--- config.mk ---
export PLATFORM = ihp-sg13g2
export DESIGN_NAME = rv32i_multicycle_ctrl
export DESIGN_NICKNAME = d
export VERILOG_FILES = /design/src/rtl/rv32i_multicycle_ctrl.sv
export SDC_FILE = /design/constraint.sdc
export NUM_CORES = 1
export LEC_CHECK = 0
export ABC_AREA = 1
export BUFFER_PORTS_ARGS = -buffer_cell sg13g2_buf_4
export CAP_MARGIN = 10
export CORE_MARGIN = 35
export CORE_UTILIZATION = 53
export DETAILED_ROUTE_END_ITERATION = 10
export HOLD_SLACK_MARGIN = 0.1
export PLACE_DENSITY_LB_ADDON = 0.15
export SETUP_SLACK_MARGIN = 0.4
export SLEW_MARGIN = 20
export SYNTH_ARGS = -nofsm -noshare
export SYNTH_HDL_FRONTEND = slang
export SYNTH_SLANG_ARGS = --single-unit
--- constraint.sdc ---
create_clock -name clk -period 2.3 [get_ports clk]
set_clock_uncertainty 0.2 [all_clocks]
set_input_delay 0.46 -clock clk [delete_from_list [all_inputs] [get_ports clk]]
set_output_delay 0.46 -clock clk [all_outputs]
set_load 0.01 [all_outputs]
--- src/rtl/rv32i_multicycle_ctrl.sv ---
// Multicycle RV32I control FSM: sequences fetch/decode/exec/mem/writeback on a shared
// datapath, counts retired instructions and traps on illegal/system opcodes or memory stalls.
module rv32i_multicycle_ctrl #(
    parameter int CNT_W       = 32,
    parameter int MEM_TIMEOUT = 16
) (
    input  logic             clk,
    input  logic             rst,
    input  logic             en,
    input  logic [6:0]       opcode,
    input  logic [2:0]       funct3,
    input  logic             branch_taken,
    input  logic             mem_ready,
    output logic             mem_req,
    output logic             mem_we,
    output logic             addr_sel,
    output logic             ir_we,
    output logic             pc_we,
    output logic             pc_sel,
    output logic             reg_we,
    output logic [1:0]       wb_sel,
    output logic [1:0]       alu_src_a,
    output logic [1:0]       alu_src_b,
    output logic [1:0]       alu_op,
    output logic [2:0]       state,
    output logic [CNT_W-1:0] instret,
    output logic             trap,
    output logic [1:0]       trap_cause
);

    typedef enum logic [2:0] {
        S_IDLE   = 3'd0,
        S_FETCH  = 3'd1,
        S_DECODE = 3'd2,
        S_EXEC   = 3'd3,
        S_MEM    = 3'd4,
        S_WB     = 3'd5,
        S_TRAP   = 3'd7
    } state_t;

    localparam logic [6:0] OPC_LUI    = 7'b0110111;
    localparam logic [6:0] OPC_AUIPC  = 7'b0010111;
    localparam logic [6:0] OPC_JAL    = 7'b1101111;
    localparam logic [6:0] OPC_JALR   = 7'b1100111;
    localparam logic [6:0] OPC_BRANCH = 7'b1100011;
    localparam logic [6:0] OPC_LOAD   = 7'b0000011;
    localparam logic [6:0] OPC_STORE  = 7'b0100011;
    localparam logic [6:0] OPC_OPIMM  = 7'b0010011;
    localparam logic [6:0] OPC_OP     = 7'b0110011;
    localparam logic [6:0] OPC_FENCE  = 7'b0001111;
    localparam logic [6:0] OPC_SYSTEM = 7'b1110011;

    localparam int TO_W = (MEM_TIMEOUT > 1) ? $clog2(MEM_TIMEOUT) : 1;
    localparam logic [TO_W-1:0] TO_LAST = TO_W'(MEM_TIMEOUT - 1);

    state_t          st, st_nx;
    logic [1:0]      cause_nx;
    logic            retire, mem_wait, to_hit;
    logic [TO_W-1:0] to_cnt;
    logic            is_lui, is_auipc, is_jal, is_jalr, is_branch;
    logic            is_load, is_store, is_opimm, is_op, is_fence, is_system, is_legal;
    logic            unused_funct3;

    // Decoding is by major opcode only; funct3/funct7 are the ALU's business.
    assign unused_funct3 = ^funct3;
    assign is_lui    = (opcode == OPC_LUI);
    assign is_auipc  = (opcode == OPC_AUIPC);
    assign is_jal    = (opcode == OPC_JAL);
    assign is_jalr   = (opcode == OPC_JALR);
    assign is_branch = (opcode == OPC_BRANCH);
    assign is_load   = (opcode == OPC_LOAD);
    assign is_store  = (opcode == OPC_STORE);
    assign is_opimm  = (opcode == OPC_OPIMM);
    assign is_op     = (opcode == OPC_OP);
    assign is_fence  = (opcode == OPC_FENCE);
    assign is_system = (opcode == OPC_SYSTEM);
    assign is_legal  = is_lui | is_auipc | is_jal | is_jalr | is_branch |
                       is_load | is_store | is_opimm | is_op | is_fence;

    assign to_hit = (MEM_TIMEOUT != 0) && (to_cnt == TO_LAST);
    assign state  = st;

    always_comb begin
        mem_req   = 1'b0;
        mem_we    = 1'b0;
        addr_sel  = 1'b0;
        ir_we     = 1'b0;
        pc_we     = 1'b0;
        pc_sel    = 1'b0;
        reg_we    = 1'b0;
        wb_sel    = 2'd0;
        alu_src_a = 2'd0;
        alu_src_b = 2'd0;
        alu_op    = 2'd0;
        retire    = 1'b0;
        mem_wait  = 1'b0;
        cause_nx  = 2'd0;
        st_nx     = st;
        case (st)
            S_IDLE: if (en) st_nx = S_FETCH;
            S_FETCH: begin
                mem_req = 1'b1;
                ir_we   = mem_ready;
                if (mem_ready) st_nx = S_DECODE;
                else           mem_wait = 1'b1;
            end
            S_DECODE: begin
                // Branch compare runs here so EXEC can reuse the ALU for the target.
                if (is_branch) alu_op = 2'd1;
                if (is_system) begin
                    st_nx    = S_TRAP;
                    cause_nx = 2'd2;
                end else if (!is_legal) begin
                    st_nx    = S_TRAP;
                    cause_nx = 2'd1;
                end else begin
                    st_nx = S_EXEC;
                end
            end
            S_EXEC: begin
                st_nx = S_WB;
                if (is_load || is_store) begin
                    alu_src_b = 2'd1;
                    st_nx     = S_MEM;
                end else if (is_op) begin
                    alu_op = 2'd2;
                end else if (is_opimm) begin
                    alu_src_b = 2'd1;
                    alu_op    = 2'd2;
                end else if (is_lui) begin
                    alu_src_a = 2'd2;
                    alu_src_b = 2'd1;
                end else if (is_auipc || is_jal) begin
                    alu_src_a = 2'd1;
                    alu_src_b = 2'd1;
                end else if (is_jalr) begin
                    alu_src_b = 2'd1;
                end else if (is_branch) begin
                    alu_src_a = 2'd1;
                    alu_src_b = 2'd1;
                    pc_we     = 1'b1;
                    pc_sel    = branch_taken;
                    retire    = 1'b1;
                end else if (is_fence) begin
                    pc_we  = 1'b1;
                    retire = 1'b1;
                end
            end
            S_MEM: begin
                mem_req  = 1'b1;
                addr_sel = 1'b1;
                mem_we   = is_store;
                if (!mem_ready) begin
                    mem_wait = 1'b1;
                end else if (is_store) begin
                    pc_we  = 1'b1;
                    retire = 1'b1;
                end else begin
                    st_nx = S_WB;
                end
            end
            S_WB: begin
                reg_we = 1'b1;
                pc_we  = 1'b1;
                retire = 1'b1;
                if (is_load) begin
                    wb_sel = 2'd1;
                end else if (is_jal || is_jalr) begin
                    wb_sel = 2'd2;
                    pc_sel = 1'b1;
                end
            end
            default: ;
        endcase
        if (retire) st_nx = en ? S_FETCH : S_IDLE;
        if (mem_wait && to_hit) begin
            st_nx    = S_TRAP;
            cause_nx = 2'd3;
        end
    end

    always_ff @(posedge clk or negedge rst) begin
        if (!rst) begin
            st         <= S_IDLE;
            instret    <= '0;
            trap       <= 1'b0;
            trap_cause <= 2'd0;
            to_cnt     <= '0;
        end else begin
            st <= st_nx;
            if (retire) instret <= instret + CNT_W'(1);
            if (st_nx == S_TRAP && st != S_TRAP) begin
                trap       <= 1'b1;
                trap_cause <= cause_nx;
            end
            // Stall counter restarts on any state change or completed handshake.
            to_cnt <= (mem_wait && st_nx == st) ? to_cnt + TO_W'(1) : '0;
        end
    end

endmodule

### Word-level counts from Yosys, hierarchy flattened

Cells that the tools add are included.

* $add $sub $neg: 2
* equality and inequality tests: 20
* mux-type cells: 66
* bitwise gates (word level): 9
* reductions and logical operators: 8

Operator list (count)
* 1-bit 2-to-1 mux: 39
* 32-bit by 1-bit adder with 32-bit output (second input constant): 1
* 7-bit equality test (second input constant): 4
* 2-bit 2-to-1 mux: 14
* 3-bit 2-to-1 mux: 8
* 7-bit by 6-bit equality test with 1-bit output (second input constant): 3
* 3-bit one-hot mux with 5 select lines: 1
* 7-bit by 5-bit equality test with 1-bit output (second input constant): 2
* 3-bit equality test (second input constant): 3
* 1-bit OR: 9
* 7-bit by 2-bit equality test with 1-bit output (second input constant): 1
* 7-bit by 4-bit equality test with 1-bit output (second input constant): 1
* 3-bit by 2-bit equality test with 1-bit output (second input constant): 2
* 4-bit by 1-bit adder with 4-bit output (second input constant): 1
* 4-bit equality test (second input constant): 1
* 4-bit 2-to-1 mux: 1
* 2-bit one-hot mux with 2 select lines: 1
* 3-bit by 1-bit equality test with 1-bit output (second input constant): 1
* 3-bit equality test: 1
* 1-bit logical AND: 3
* 3-bit logical NOT: 1
* 1-bit logical OR: 3
* 3-bit inequality test (second input constant): 1
* 1-bit one-hot mux with 3 select lines: 1
* other kinds (2): 2

* register bits after elaboration: 42
* output and inout bits: 53
* logic and storage cells: 110

### Logic depth before layout (Yosys ltp)

Gate-level depths: netlist (run 1).

* depth after elaboration: 18
* gate-level depth with buffers: 15

### Least setup slack after synthesis (run 1)

No wires, ideal clock.

* kind: input port to flip-flop
* from: in opcode[0]
* to: reg instret[26]
* library setup time: 0.124 ns
* arrival time: 1.891 ns
* slack: 0.085 ns
* stages: 13
* buffers on the path: 0
* path through: nand2_2 -> inv_2 -> nand3_1 -> nor2b_2 -> a21oi_2 -> nand2_2 -> nand4_1 -> nor3_2 -> nand4_1 -> nor3_2 -> inv_2 -> nor2_2 -> xor2_1

* cells in the longest elaborated chain, start to end: 10

Ends and longest elaborated chain
* from (decl): RTL line 10 `input logic [6:0] opcode,`
* 7-bit by 4-bit equality test with 1-bit output: RTL line 75 `assign is_fence = (opcode == OPC_FENCE);`
* 1-bit 2-to-1 mux (8 in series)
* 1-bit one-hot mux with 3 select lines *
* net pc_we: RTL line 18 `output logic pc_we,`
* to (signal assigned): RTL line 191 `if (retire) instret <= instret + CNT_W'(1);`
* to (decl): RTL line 26 `output logic [CNT_W-1:0] instret,`

Mark *: on every way through the listed nets, which the timed path passes. The rest lies on a longest branch.
A chain may end at the register's enable or synchronous reset.

### Worst setup path in the final report (run 1)

* from: in opcode[5]
* to: reg instret[17]

* cells in the longest elaborated chain, start to end: 10

Ends and longest elaborated chain
* 7-bit by 4-bit equality test with 1-bit output: RTL line 75
* 1-bit 2-to-1 mux: RTL line 144 `end else if (is_fence) begin`
* 1-bit 2-to-1 mux: RTL line 138 `end else if (is_branch) begin`
* 1-bit 2-to-1 mux: RTL line 136 `end else if (is_jalr) begin`
* 1-bit 2-to-1 mux: RTL line 133 `end else if (is_auipc || is_jal) begin`
* 1-bit 2-to-1 mux: RTL line 130 `end else if (is_lui) begin`
* 1-bit 2-to-1 mux: RTL line 127 `end else if (is_opimm) begin`
* 1-bit 2-to-1 mux: RTL line 125 `end else if (is_op) begin`
* 1-bit 2-to-1 mux: RTL line 122 `if (is_load || is_store) begin`
* 1-bit one-hot mux with 3 select lines *: RTL line 99 `case (st)`

Mark *: on every way between the ends. The rest lies on a longest branch, timed or not.

==> impl_metrics.py, run 1 <==
metrics = {
    "clocking": {
        "cts_root_buffer": "buf_4",
        "numCtsBuffers": 9,
        "insertion_delay_ps": 220,
        "h-tree-depth": 3,
        "clock_path_buffers": 2,
        "cts_tree": "built",
        "clkTransAtPathRegs_ps": 40,
        "clock_sinks": 42,
    },
    "final_layout": {
        "utilization": 0.790,
        "fin_nets": 405,
        "drive_above_1_share": 0.320,
        "multi_input_area_um2": 1760,
        "area_delta_synth_final_pct": 42.7,
        "antenna_cells": 0,
        "register_area_um2": 2070,
        "fillers": 308,
    },
    "synth": {
        "synthCells": 259,
        "synth_comb_area_leader": "simple AND/OR/NAND/NOR gates",
        "yosys_warnings": 1,
        "avgSynthCellArea_um2": 15.3,
        "synth_top_area_frac": 0.518,
        "ys_ff_latch": 42,
        "synth_top_cell_by_area": "dfrbpq_1",
        "synthSimpleGateAreaFrac": 0.282,
        "ys_seq_area_frac": 0.518,
        "synth_mux_area_frac": 0,
        "synth-main-ff-cell": "dfrbpq_1",
        "synthDistinctLibCells": 27,
        "synth_common_cells": "42 x dfrbpq_1, 38 x inv_1, 30 x nand2_1",
        "synth-compound-area-share": 0.0552,
        "synthXorXnorAreaFrac": 0.0803,
        "yosysMostFrequentCell": "dfrbpq_1",
        "yosys-top-cells-area": "dfrbpq_1 52%, nand2_1 5.5%, inv_1 5.2%",
        "syn_nets": 274,
        "synth_area_um2": 3980,
    },
    "pwr": {
        "clockPowerShare": 0.150,
        "netSwitchingPower_mw": 0.503,
        "peakVddDrop_mv": 5.22,
        "powerDensity_nw_per_um2": 363,
        "seq_power_share": 0.580,
        "p_leak_nw": 138,
        "cell_internal_pwr_mw": 1.56,
        "combPwrFrac": 0.270,
        "netSwitchingFraction": 0.244,
    },
    "die": {
        "dieArea_um2": 24500,
        "ios": 68,
        "nWellTaps": 0,
        "rows": 22,
        "die_y_um": 157,
        "die_x_um": 157,
        "core_area_um2": 7190,
        "start_util": 0.553,
    },
    "sta": {
        "fmax_mhz": 496,
        "tightest_slew_ps": 274,
        "rsz0062_at_grt": "true",
        "drv_fanout": 0,
        "drv_slew": 0,
        "finalSetupViolations": 0,
        "setup_ws_ps": 283,
        "fin_crit_ps": 2020,
        "finalSetupTns_ps": 0,
        "fin_crit_sh": 0.877,
        "hold_violations": 0,
        "slew_headroom": 0.891,
    },
    "critical_path": {
        "cp_cell_sequence": "buf_4 -> inv_1 -> nor3_2 -> nand2_2 -> nand2_1 -> nand2_2 -> nand2_2 -> nand4_1 -> buf_1 -> buf_2 -> buf_1 -> buf_1 -> buf_1 -> buf_1 -> buf_1 -> buf_2 -> o21ai_1 -> and2_1",
        "slowest_stage": "nand4_1",
        "cp_top_family": "buffers and inverters",
        "r2r_start": "state[1]$_DFF_PN0_",
        "required_ps": 2210,
        "critPathMaxFanout": 5,
        "reg2reg_depth": 16,
        "end_kind": "register",
        "reg2reg_setup_slack_ps": 330,
        "worst_setup_path_start_kind": "input pin",
        "r2r_end": "instret[17]$_DFFE_PN0P_",
        "path_buf_inv": 10,
        "cp_data_arrival_time_ps": 1920,
        "critPathKind": "input pin to register",
        "crit_top_cell": "buf_1",
        "slowest_delay_ps": 170,
    },
    "placed_design": {
        "routabilityCongestion": 0.517,
        "dpl.hpwl_mm": 7.04,
        "portBuffers": 63,
        "place_ws_ps": 23.8,
    },
    "global_routing": {
        "antenna_found_initial": 0,
        "grtUsageTotal": 0.0508,
        "grt_pass1_vias": 2115,
        "grt_pass1_wl_mm": 14.0,
        "grt_max_degree": 9,
        "grt_overflow": 0,
    },
    "run": {
        "drv_cap": 0,
    },
    "route": {
        "wire_per_inst_um": 24.6,
        "dr.pass1.iters": 4,
        "drc": 0,
        "drt_iter0_markers": 168,
        "wl_mm": 9.69,
        "vias": 2101,
        "ant_nets": 0,
        "vias_per_cell": 5.33,
    },
    "status": {
        "status": "complete, no violations",
    },
    "hold_path": {
        "worstHoldPathCells": 1,
        "holdPathEnd": "instret[5]$_DFFE_PN0P_",
        "worstHoldStart": "instret[5]$_DFFE_PN0P_",
        "hold_class": "register to register",
    },
}
per-layer routing:
metal   part of all wire  wire length, µm  global-route usage  vias up
Metal1                 -                -                   -     1135
Metal2              0.58             5620               0.135      909
Metal4             0.028              267                   0        0
Metal5                 0                0                   0        -
Metal3              0.39             3800              0.0744       57
kinds of logic (layout without fill, tap and decap cells):
group,after synthesis,in the layout
buffers and inverters,44,179
other,1,1
and+or+nand+nor,127,127
AOI/OAI and AO/OA,23,23
DFF,42,42
xor gates and xnor gates,22,22
what timing repair did:
item | CTS | global route
hold endpoints to repair | 2 | 0
hold buffers | 2 | 0
setup buffers | 28 | 15
resized for setup | 7 | 32
pin swaps | 6 | 19
endpoints found under the setup margin | 10 | 23
cells in the final DEF (no fill, tap or decap):
cell type and n:
a21o_1 1, a21oi_1 13, a21oi_2 3, a22oi_1 1, and2_1 3, and3_1 3, buf_1 48, buf_16 1
buf_2 7, buf_4 70, buf_8 2, dfrbpq_1 35, dfrbpq_2 7, dlygate4sd3_1 2, inv_1 43, inv_2 5
inv_4 1, nand2_1 24, nand2_2 9, nand2b_1 4, nand3_1 20, nand3b_1 1, nand4_1 7, nor2_1 22
nor2_2 7, nor2b_1 8, nor2b_2 5, nor3_1 3, nor3_2 9, nor4_1 2, o21ai_1 5, tielo 1
xnor2_1 14, xor2_1 8
power groups by stage:
stage	registers (mW)	clock network, mW	logic, mW
6_report	1.19	0.309	0.556
5_1_grt	1.20	0.341	0.615
4_1_cts	1.18	0.316	0.516
3_5_place_dp	1.19	0	0.497
3_3_place_gp	1.19	0	0.486
2_1_floorplan	1.20	0	0.221
through the flow:
stage	cell area, µm²	hold slack (ps)	cells	total power [mW]
2_1_floorplan	3990	44.6	259	1.42
3_3_place_gp	4990	61.1	334	1.68
3_5_place_dp	4990	66.7	334	1.69
4_1_cts	5430	103	379	2.02
5_1_grt	5670	107	394	2.16
6_report	5670	97.9	394	2.06
cell type report:
cell class                      instances  area share
Sequential cell                        42       0.365
Multi-Input combinational cell        172       0.311
Timing Repair Buffer                  121       0.251
Inverter                               43      0.0438
Clock buffer                            9      0.0230
Clock inverter                          6     0.00576
Tie cell                                1     0.00128
registers in the layout, indices dropped and copies added (netlist names):
name	cells
to_cnt	4
trap	1
state	3
trap_cause	2
instret	32
worst max-delay path by stage:
stage,from,end,slack [ps],depth (start not counted)
after global routing,opcode[0],instret[17]$_DFFE_PN0P_,160,18
after floorplan,opcode[0],instret[26]$_DFFE_PN0P_,80,13
after CTS,opcode[1],instret[28]$_DFFE_PN0P_,380,14
final,opcode[5],instret[17]$_DFFE_PN0P_,280,18
after global placement,opcode[3],instret[26]$_DFFE_PN0P_,80,14
after detailed placement,opcode[3],instret[28]$_DFFE_PN0P_,20,13
Note: power is estimated with default switching activity, not from simulation.
==> run 2: changes to the inputs <==
--- a/config.mk
+++ b/config.mk
@@ -5,7 +5,6 @@
 export SDC_FILE = /design/constraint.sdc
 export NUM_CORES = 1
 export LEC_CHECK = 0
-export ABC_AREA = 1
 export BUFFER_PORTS_ARGS = -buffer_cell sg13g2_buf_4
 export CAP_MARGIN = 10
 export CORE_MARGIN = 35
==> impl_metrics.py, run 2 <==
metrics = {
    "status": {
        "status": "complete, no violations",
    },
    "global_routing": {
        "grt_pass1_vias": 1948,
        "grtUsageTotal": 0.0489,
        "grt_max_degree": 9,
        "grt_pass1_wl_mm": 13.3,
        "antenna_found_initial": 0,
        "grt_overflow": 0,
    },
    "critical_path": {
        "cp_cell_sequence": "buf_8 -> nand3b_1 -> buf_2 -> nor2_2 -> a21oi_1 -> or2_1 -> o21ai_1 -> and3_1 -> buf_8",
        "r2r_start": "instret[1]$_DFFE_PN0P_",
        "cp-startpoint": "opcode[4]",
        "critPathKind": "input pin to output port",
        "slowest_delay_ps": 150,
        "slowest_stage": "and3_1",
        "critPathMaxFanout": 7,
        "reg2reg_depth": 8,
        "r2r_end": "instret[22]$_DFFE_PN0P_",
        "reg2reg_setup_slack_ps": 560,
        "required_ps": 1640,
        "cp_data_arrival_time_ps": 1220,
        "worst_setup_path_start_kind": "input pin",
        "crit_top_cell": "buf_8",
        "end_kind": "output port",
    },
    "synth": {
        "synth_top_cell_by_area": "dfrbpq_1",
        "avgSynthCellArea_um2": 17.4,
        "yosysMostFrequentCell": "dfrbpq_1",
        "synth-main-ff-cell": "dfrbpq_1",
        "yosys-top-cells-area": "dfrbpq_1 51%, xnor2_1 9.3%, nor4_1 3.7%",
        "synth_area_um2": 4070,
        "syn_nets": 249,
        "synthCells": 234,
        "synth_common_cells": "42 x dfrbpq_1, 26 x xnor2_1, 20 x nand2_1",
        "yosys_warnings": 1,
        "synth_top_area_frac": 0.506,
        "ys_seq_area_frac": 0.506,
        "synthDistinctLibCells": 30,
        "ys_ff_latch": 42,
    },
    "clocking": {
        "clock_path_buffers": 2,
        "numCtsBuffers": 9,
        "h-tree-depth": 3,
        "insertion_delay_ps": 220,
        "cts_root_buffer": "buf_4",
        "clock_sinks": 42,
        "cts_tree": "built",
        "clkTransAtPathRegs_ps": 40,
    },
    "final_layout": {
        "final-instance-count-excl-fill": 333,
        "area_delta_synth_final_pct": 31.8,
        "drive_above_1_share": 0.264,
        "mostFrequentLayoutCells": "68 x buf_4, 42 x dfrbpq_1, 26 x xnor2_1",
        "register_area_um2": 2060,
        "fin_nets": 344,
        "largest_reg_flops": 32,
        "fillers": 336,
        "antenna_cells": 0,
        "largest-register": "instret",
        "final_common_cell": "buf_4",
        "multi_input_area_um2": 1860,
    },
    "run": {
        "drv_cap": 0,
    },
    "die": {
        "start_util": 0.560,
        "ios": 68,
        "nWellTaps": 0,
        "rows": 22,
        "die_x_um": 158,
        "dieArea_um2": 24800,
        "core_area_um2": 7260,
        "die_y_um": 158,
    },
    "pwr": {
        "netSwitchingPower_mw": 0.497,
        "netSwitchingFraction": 0.246,
        "clockPowerShare": 0.154,
        "combPwrFrac": 0.255,
        "powerDensity_nw_per_um2": 378,
        "seq_power_share": 0.591,
        "p_leak_nw": 157,
        "peakVddDrop_mv": 3.58,
        "cell_internal_pwr_mw": 1.53,
    },
    "route": {
        "drt_iter0_markers": 118,
        "vias_per_cell": 5.73,
        "vias": 1908,
        "wl_mm": 8.97,
        "ant_nets": 0,
        "drc": 0,
        "dr.pass1.iters": 4,
        "wire_per_inst_um": 26.9,
    },
    "placed_design": {
        "dpl.hpwl_mm": 7.14,
        "place_ws_ps": 253,
        "routabilityCongestion": 0.510,
        "dp.cells": 304,
        "portBuffers": 63,
    },
    "sta": {
        "hold_slack_ps": 97.6,
        "finalSetupViolations": 0,
        "rsz0062_at_grt": "true",
        "hold_violations": 0,
        "setup_ws_ps": 418,
        "fmax_mhz": 531,
        "drv_fanout": 0,
        "finalSetupTns_ps": 0,
        "tightest_slew_ps": 318,
        "slew_headroom": 0.873,
        "fin_crit_sh": 0.818,
        "drv_slew": 0,
        "fin_crit_ps": 1880,
    },
    "hold_path": {
        "holdPathEnd": "instret[30]$_DFFE_PN0P_",
        "worstHoldStart": "instret[30]$_DFFE_PN0P_",
        "worstHoldPathCells": 1,
        "hold_class": "register to register",
    },
}
[run 2: through the flow]
step | power (mW) | instance area (µm²) | util
6_report | 2.02 | 5360 | 0.738
5_1_grt | 2.13 | 5360 | 0.738
2_1_floorplan | 1.47 | 4070 | -
3_3_place_gp | 1.70 | 4970 | 0.684
4_1_cts | 2.03 | 5250 | 0.723
3_5_place_dp | 1.71 | 4970 | 0.684
[run 2: timing repair]
action,CTS,global route
resized for setup,4,11
setup buffers,5,5
hold endpoints to repair,4,0
pin swaps,3,6
hold buffers,4,0
endpoints found under the setup margin,9,11
[run 2: layer usage]
layer   track usage  part of all wire  up-vias  wire length, µm
Metal3       0.0805              0.45       21             4030
Metal4            0            0.0093        0               83
Metal1            -                 -     1025                -
Metal5            0                 0        -                0
Metal2        0.119              0.54      862             4850
[run 2: power groups by stage]
stage | Clock [mW] | Combinational, mW | Sequential [mW]
floorplan | 0 | 0.264 | 1.21
CTS | 0.322 | 0.518 | 1.19
detailed placement | 0 | 0.503 | 1.21
global route | 0.349 | 0.574 | 1.21
finish | 0.311 | 0.516 | 1.20
global placement | 0 | 0.497 | 1.20
[run 2: worst max path at each step]
stage / cells past startpoint / endpoint / slack, ps
4_1_cts: 6 / pc_we / 380
2_1_floorplan: 9 / instret[25]$_DFFE_PN0P_ / 500
3_5_place_dp: 8 / instret[20]$_DFFE_PN0P_ / 250
3_3_place_gp: 8 / instret[20]$_DFFE_PN0P_ / 250
6_report: 9 / alu_src_a[0] / 420
5_1_grt: 7 / pc_we / 340
[run 2: cell type report]
type / instances / share of cell area
Clock buffer: 9 / 0.0244
Clock inverter: 6 / 0.00609
Inverter: 11 / 0.0115
Multi-Input combinational cell: 171 / 0.348
Sequential cell: 42 / 0.384
Tie cell: 1 / 0.00135
Timing Repair Buffer: 93 / 0.225
[run 2: logic make-up (layout without fill, tap and decap cells)]
family | count (synthesis) | in the layout | share of synthesized area
flops | 42 | 42 | 0.506
xor+xnor | 35 | 35 | 0.125
buf+inv | 20 | 119 | 0.0473
compound gates | 21 | 21 | 0.0509
simple gates | 115 | 115 | 0.269
other cells | 1 | 1 | 0.00178
[run 2: critical path, delay by kind of cell]
family / cells / cell delay (ps)
buffers and inverters: 3 / 260
and+or+nand+nor: 4 / 420
AOI/OAI and AO/OA: 2 / 70
==> run 3: changes to the inputs <==
--- a/config.mk
+++ b/config.mk
@@ -8,7 +8,7 @@
 export BUFFER_PORTS_ARGS = -buffer_cell sg13g2_buf_4
 export CAP_MARGIN = 10
 export CORE_MARGIN = 35
-export CORE_UTILIZATION = 53
+export CORE_UTILIZATION = 48
 export DETAILED_ROUTE_END_ITERATION = 10
 export HOLD_SLACK_MARGIN = 0.1
 export PLACE_DENSITY_LB_ADDON = 0.15
==> constraint.sdc (replaced) <==
create_clock -name clk -period 1.7 [get_ports clk]
set_clock_uncertainty 0.2 [all_clocks]
set_input_delay 0.34 -clock clk [delete_from_list [all_inputs] [get_ports clk]]
set_output_delay 0.34 -clock clk [all_outputs]
set_load 0.01 [all_outputs]
==> impl_metrics.py, run 3 (synthesis gave the netlist of run 2 again) <==
metrics = {
    "clocking": {
        "clock_path_buffers": 2,
        "clock_sinks": 42,
        "cts_tree": "built",
        "cts_root_buffer": "buf_4",
        "numCtsBuffers": 9,
        "h-tree-depth": 3,
        "clkTransAtPathRegs_ps": 40,
        "insertion_delay_ps": 220,
    },
    "critical_path": {
        "cp-startpoint": "opcode[4]",
        "crit_top_cell": "buf_2",
        "slowest_delay_ps": 130,
        "path_buf_inv": 5,
        "reg2reg_depth": 9,
        "slowest_stage": "o21ai_1",
        "critPathMaxFanout": 5,
        "end_kind": "output port",
        "cp_data_arrival_time_ps": 1120,
        "reg2reg_setup_slack_ps": 120,
        "required_ps": 1160,
        "r2r_start": "state[0]$_DFF_PN0_",
        "cp_cell_sequence": "buf_16 -> nand3b_1 -> buf_4 -> buf_2 -> nor3_2 -> o21ai_1 -> buf_2 -> nand2_2 -> buf_8",
        "worst_setup_path_start_kind": "input pin",
        "critPathKind": "input pin to output port",
        "cp_top_family": "buffers and inverters",
        "r2r_end": "instret[26]$_DFFE_PN0P_",
    },
    "die": {
        "nWellTaps": 0,
        "core_area_um2": 7970,
        "die_x_um": 162,
        "die_y_um": 162,
        "start_util": 0.510,
        "ios": 68,
        "dieArea_um2": 26300,
        "rows": 23,
    },
    "final_layout": {
        "final-instance-count-excl-fill": 402,
        "register_area_um2": 2080,
        "mostFrequentLayoutCells": "67 x buf_4, 66 x buf_1, 31 x dfrbpq_1",
        "fillers": 280,
        "largest-register": "instret",
        "antenna_cells": 0,
        "drive_above_1_share": 0.408,
        "largest_reg_flops": 32,
        "multi_input_area_um2": 2100,
        "fin_nets": 412,
        "area_delta_synth_final_pct": 58.9,
        "final_common_cell": "buf_4",
    },
    "placed_design": {
        "dpl.hpwl_mm": 7.45,
        "place_ws_ps": -38.3,
        "dp.cells": 322,
        "portBuffers": 63,
        "routabilityCongestion": 0.529,
    },
    "route": {
        "wire_per_inst_um": 26.6,
        "vias": 2294,
        "top_layer_used": "Metal4",
        "ant_nets": 0,
        "dr.pass1.iters": 4,
        "metal2_length_mm": 6.04,
        "wl_mm": 10.7,
        "metal3_length_mm": 4.32,
        "drt_iter0_markers": 152,
        "wl_metal4_um": 358,
        "vias_per_cell": 5.71,
        "drc": 0,
    },
    "sta": {
        "hold_violations": 0,
        "fin_crit_ps": 1660,
        "setup_ws_ps": 43.8,
        "drv_fanout": 0,
        "rsz0062_at_grt": "true",
        "fin_crit_sh": 0.974,
        "fmax_mhz": 604,
        "finalSetupViolations": 0,
        "drv_slew": 0,
        "tightest_slew_ps": 218,
        "slew_headroom": 0.913,
    },
    "pwr": {
        "p_leak_nw": 160,
        "peakVddDrop_mv": 5.12,
        "powerDensity_nw_per_um2": 499,
    },
    "global_routing": {
        "grt_overflow": 0,
        "antenna_found_initial": 0,
        "grt_pass1_vias": 2223,
        "grt_max_degree": 9,
        "grtUsageTotal": 0.0506,
        "grt_pass1_wl_mm": 14.9,
    },
    "hold_path": {
        "hold_class": "register to register",
        "worstHoldPathCells": 1,
        "holdPathEnd": "instret[14]$_DFFE_PN0P_",
        "worstHoldStart": "instret[14]$_DFFE_PN0P_",
    },
    "status": {
        "status": "complete, no violations",
    },
    "run": {
        "drv_cap": 0,
    },
}
-- run 3: per-stage QoR --
step	utilization	hold WS [ps]	total power [mW]	TNS (ps)	instance area, µm²
3_3_place_gp	0.665	71.7	2.42	-11.7	5300
4_1_cts	0.767	101	3.06	0	6110
5_1_grt	0.811	113	3.38	-15.4	6460
6_report	0.811	95.7	3.23	0	6460
2_1_floorplan	-	59.5	2.04	0	4240
3_5_place_dp	0.665	74.5	2.43	-75.5	5300
-- run 3: report_power, final --
part	internal, mW	switching, mW
clock network	0.211	0.219
logic	0.644	0.562
registers	1.53	0.0621
total	2.38	0.842
-- run 3: metal layers --
metal,vias up,GRT usage
Metal1,1172,-
Metal2,1049,0.128
Metal3,73,0.0795
Metal4,0,0
Metal5,-,0
-- run 3: cell type report --
cell class,count,area share
sequential,42,0.321
tie,1,0.00112
inverter,11,0.0104
timing repair buffer,161,0.316
clock inverter,6,0.00505
clock buffer,10,0.0213
multi-input combinational,171,0.325
-- run 3: how the worst max path moves through the flow --
stage                     depth (start not counted)  slack [ps]                 endpoint
after CTS                                         5         100                   pc_sel
after floorplan                                   9         140  instret[18]$_DFFE_PN0P_
after global routing                              5         -10                   pc_sel
after global placement                            8         -10   instret[4]$_DFFE_PN0P_
after detailed placement                          8         -40   instret[4]$_DFFE_PN0P_
final                                             9          40                    pc_we
-- run 3: worst reg2reg max path: cells and delay by family (launching register included) --
kind	cells	stage delay, ps
and+or+nand+nor	2	280
xor gates and xnor gates	1	130
buffers and inverters	4	390
DFF	1	220
AOI/OAI and AO/OA	2	250
-- run 3: what timing repair did --
| item | in CTS | in global routing |
|---|---|---|
| pin swaps | 27 | 30 |
| hold endpoints to repair | 5 | 0 |
| setup buffers | 36 | 23 |
| resized for setup | 45 | 33 |
| endpoints found under the setup margin | 51 | 57 |
| hold buffers | 5 | 0 |
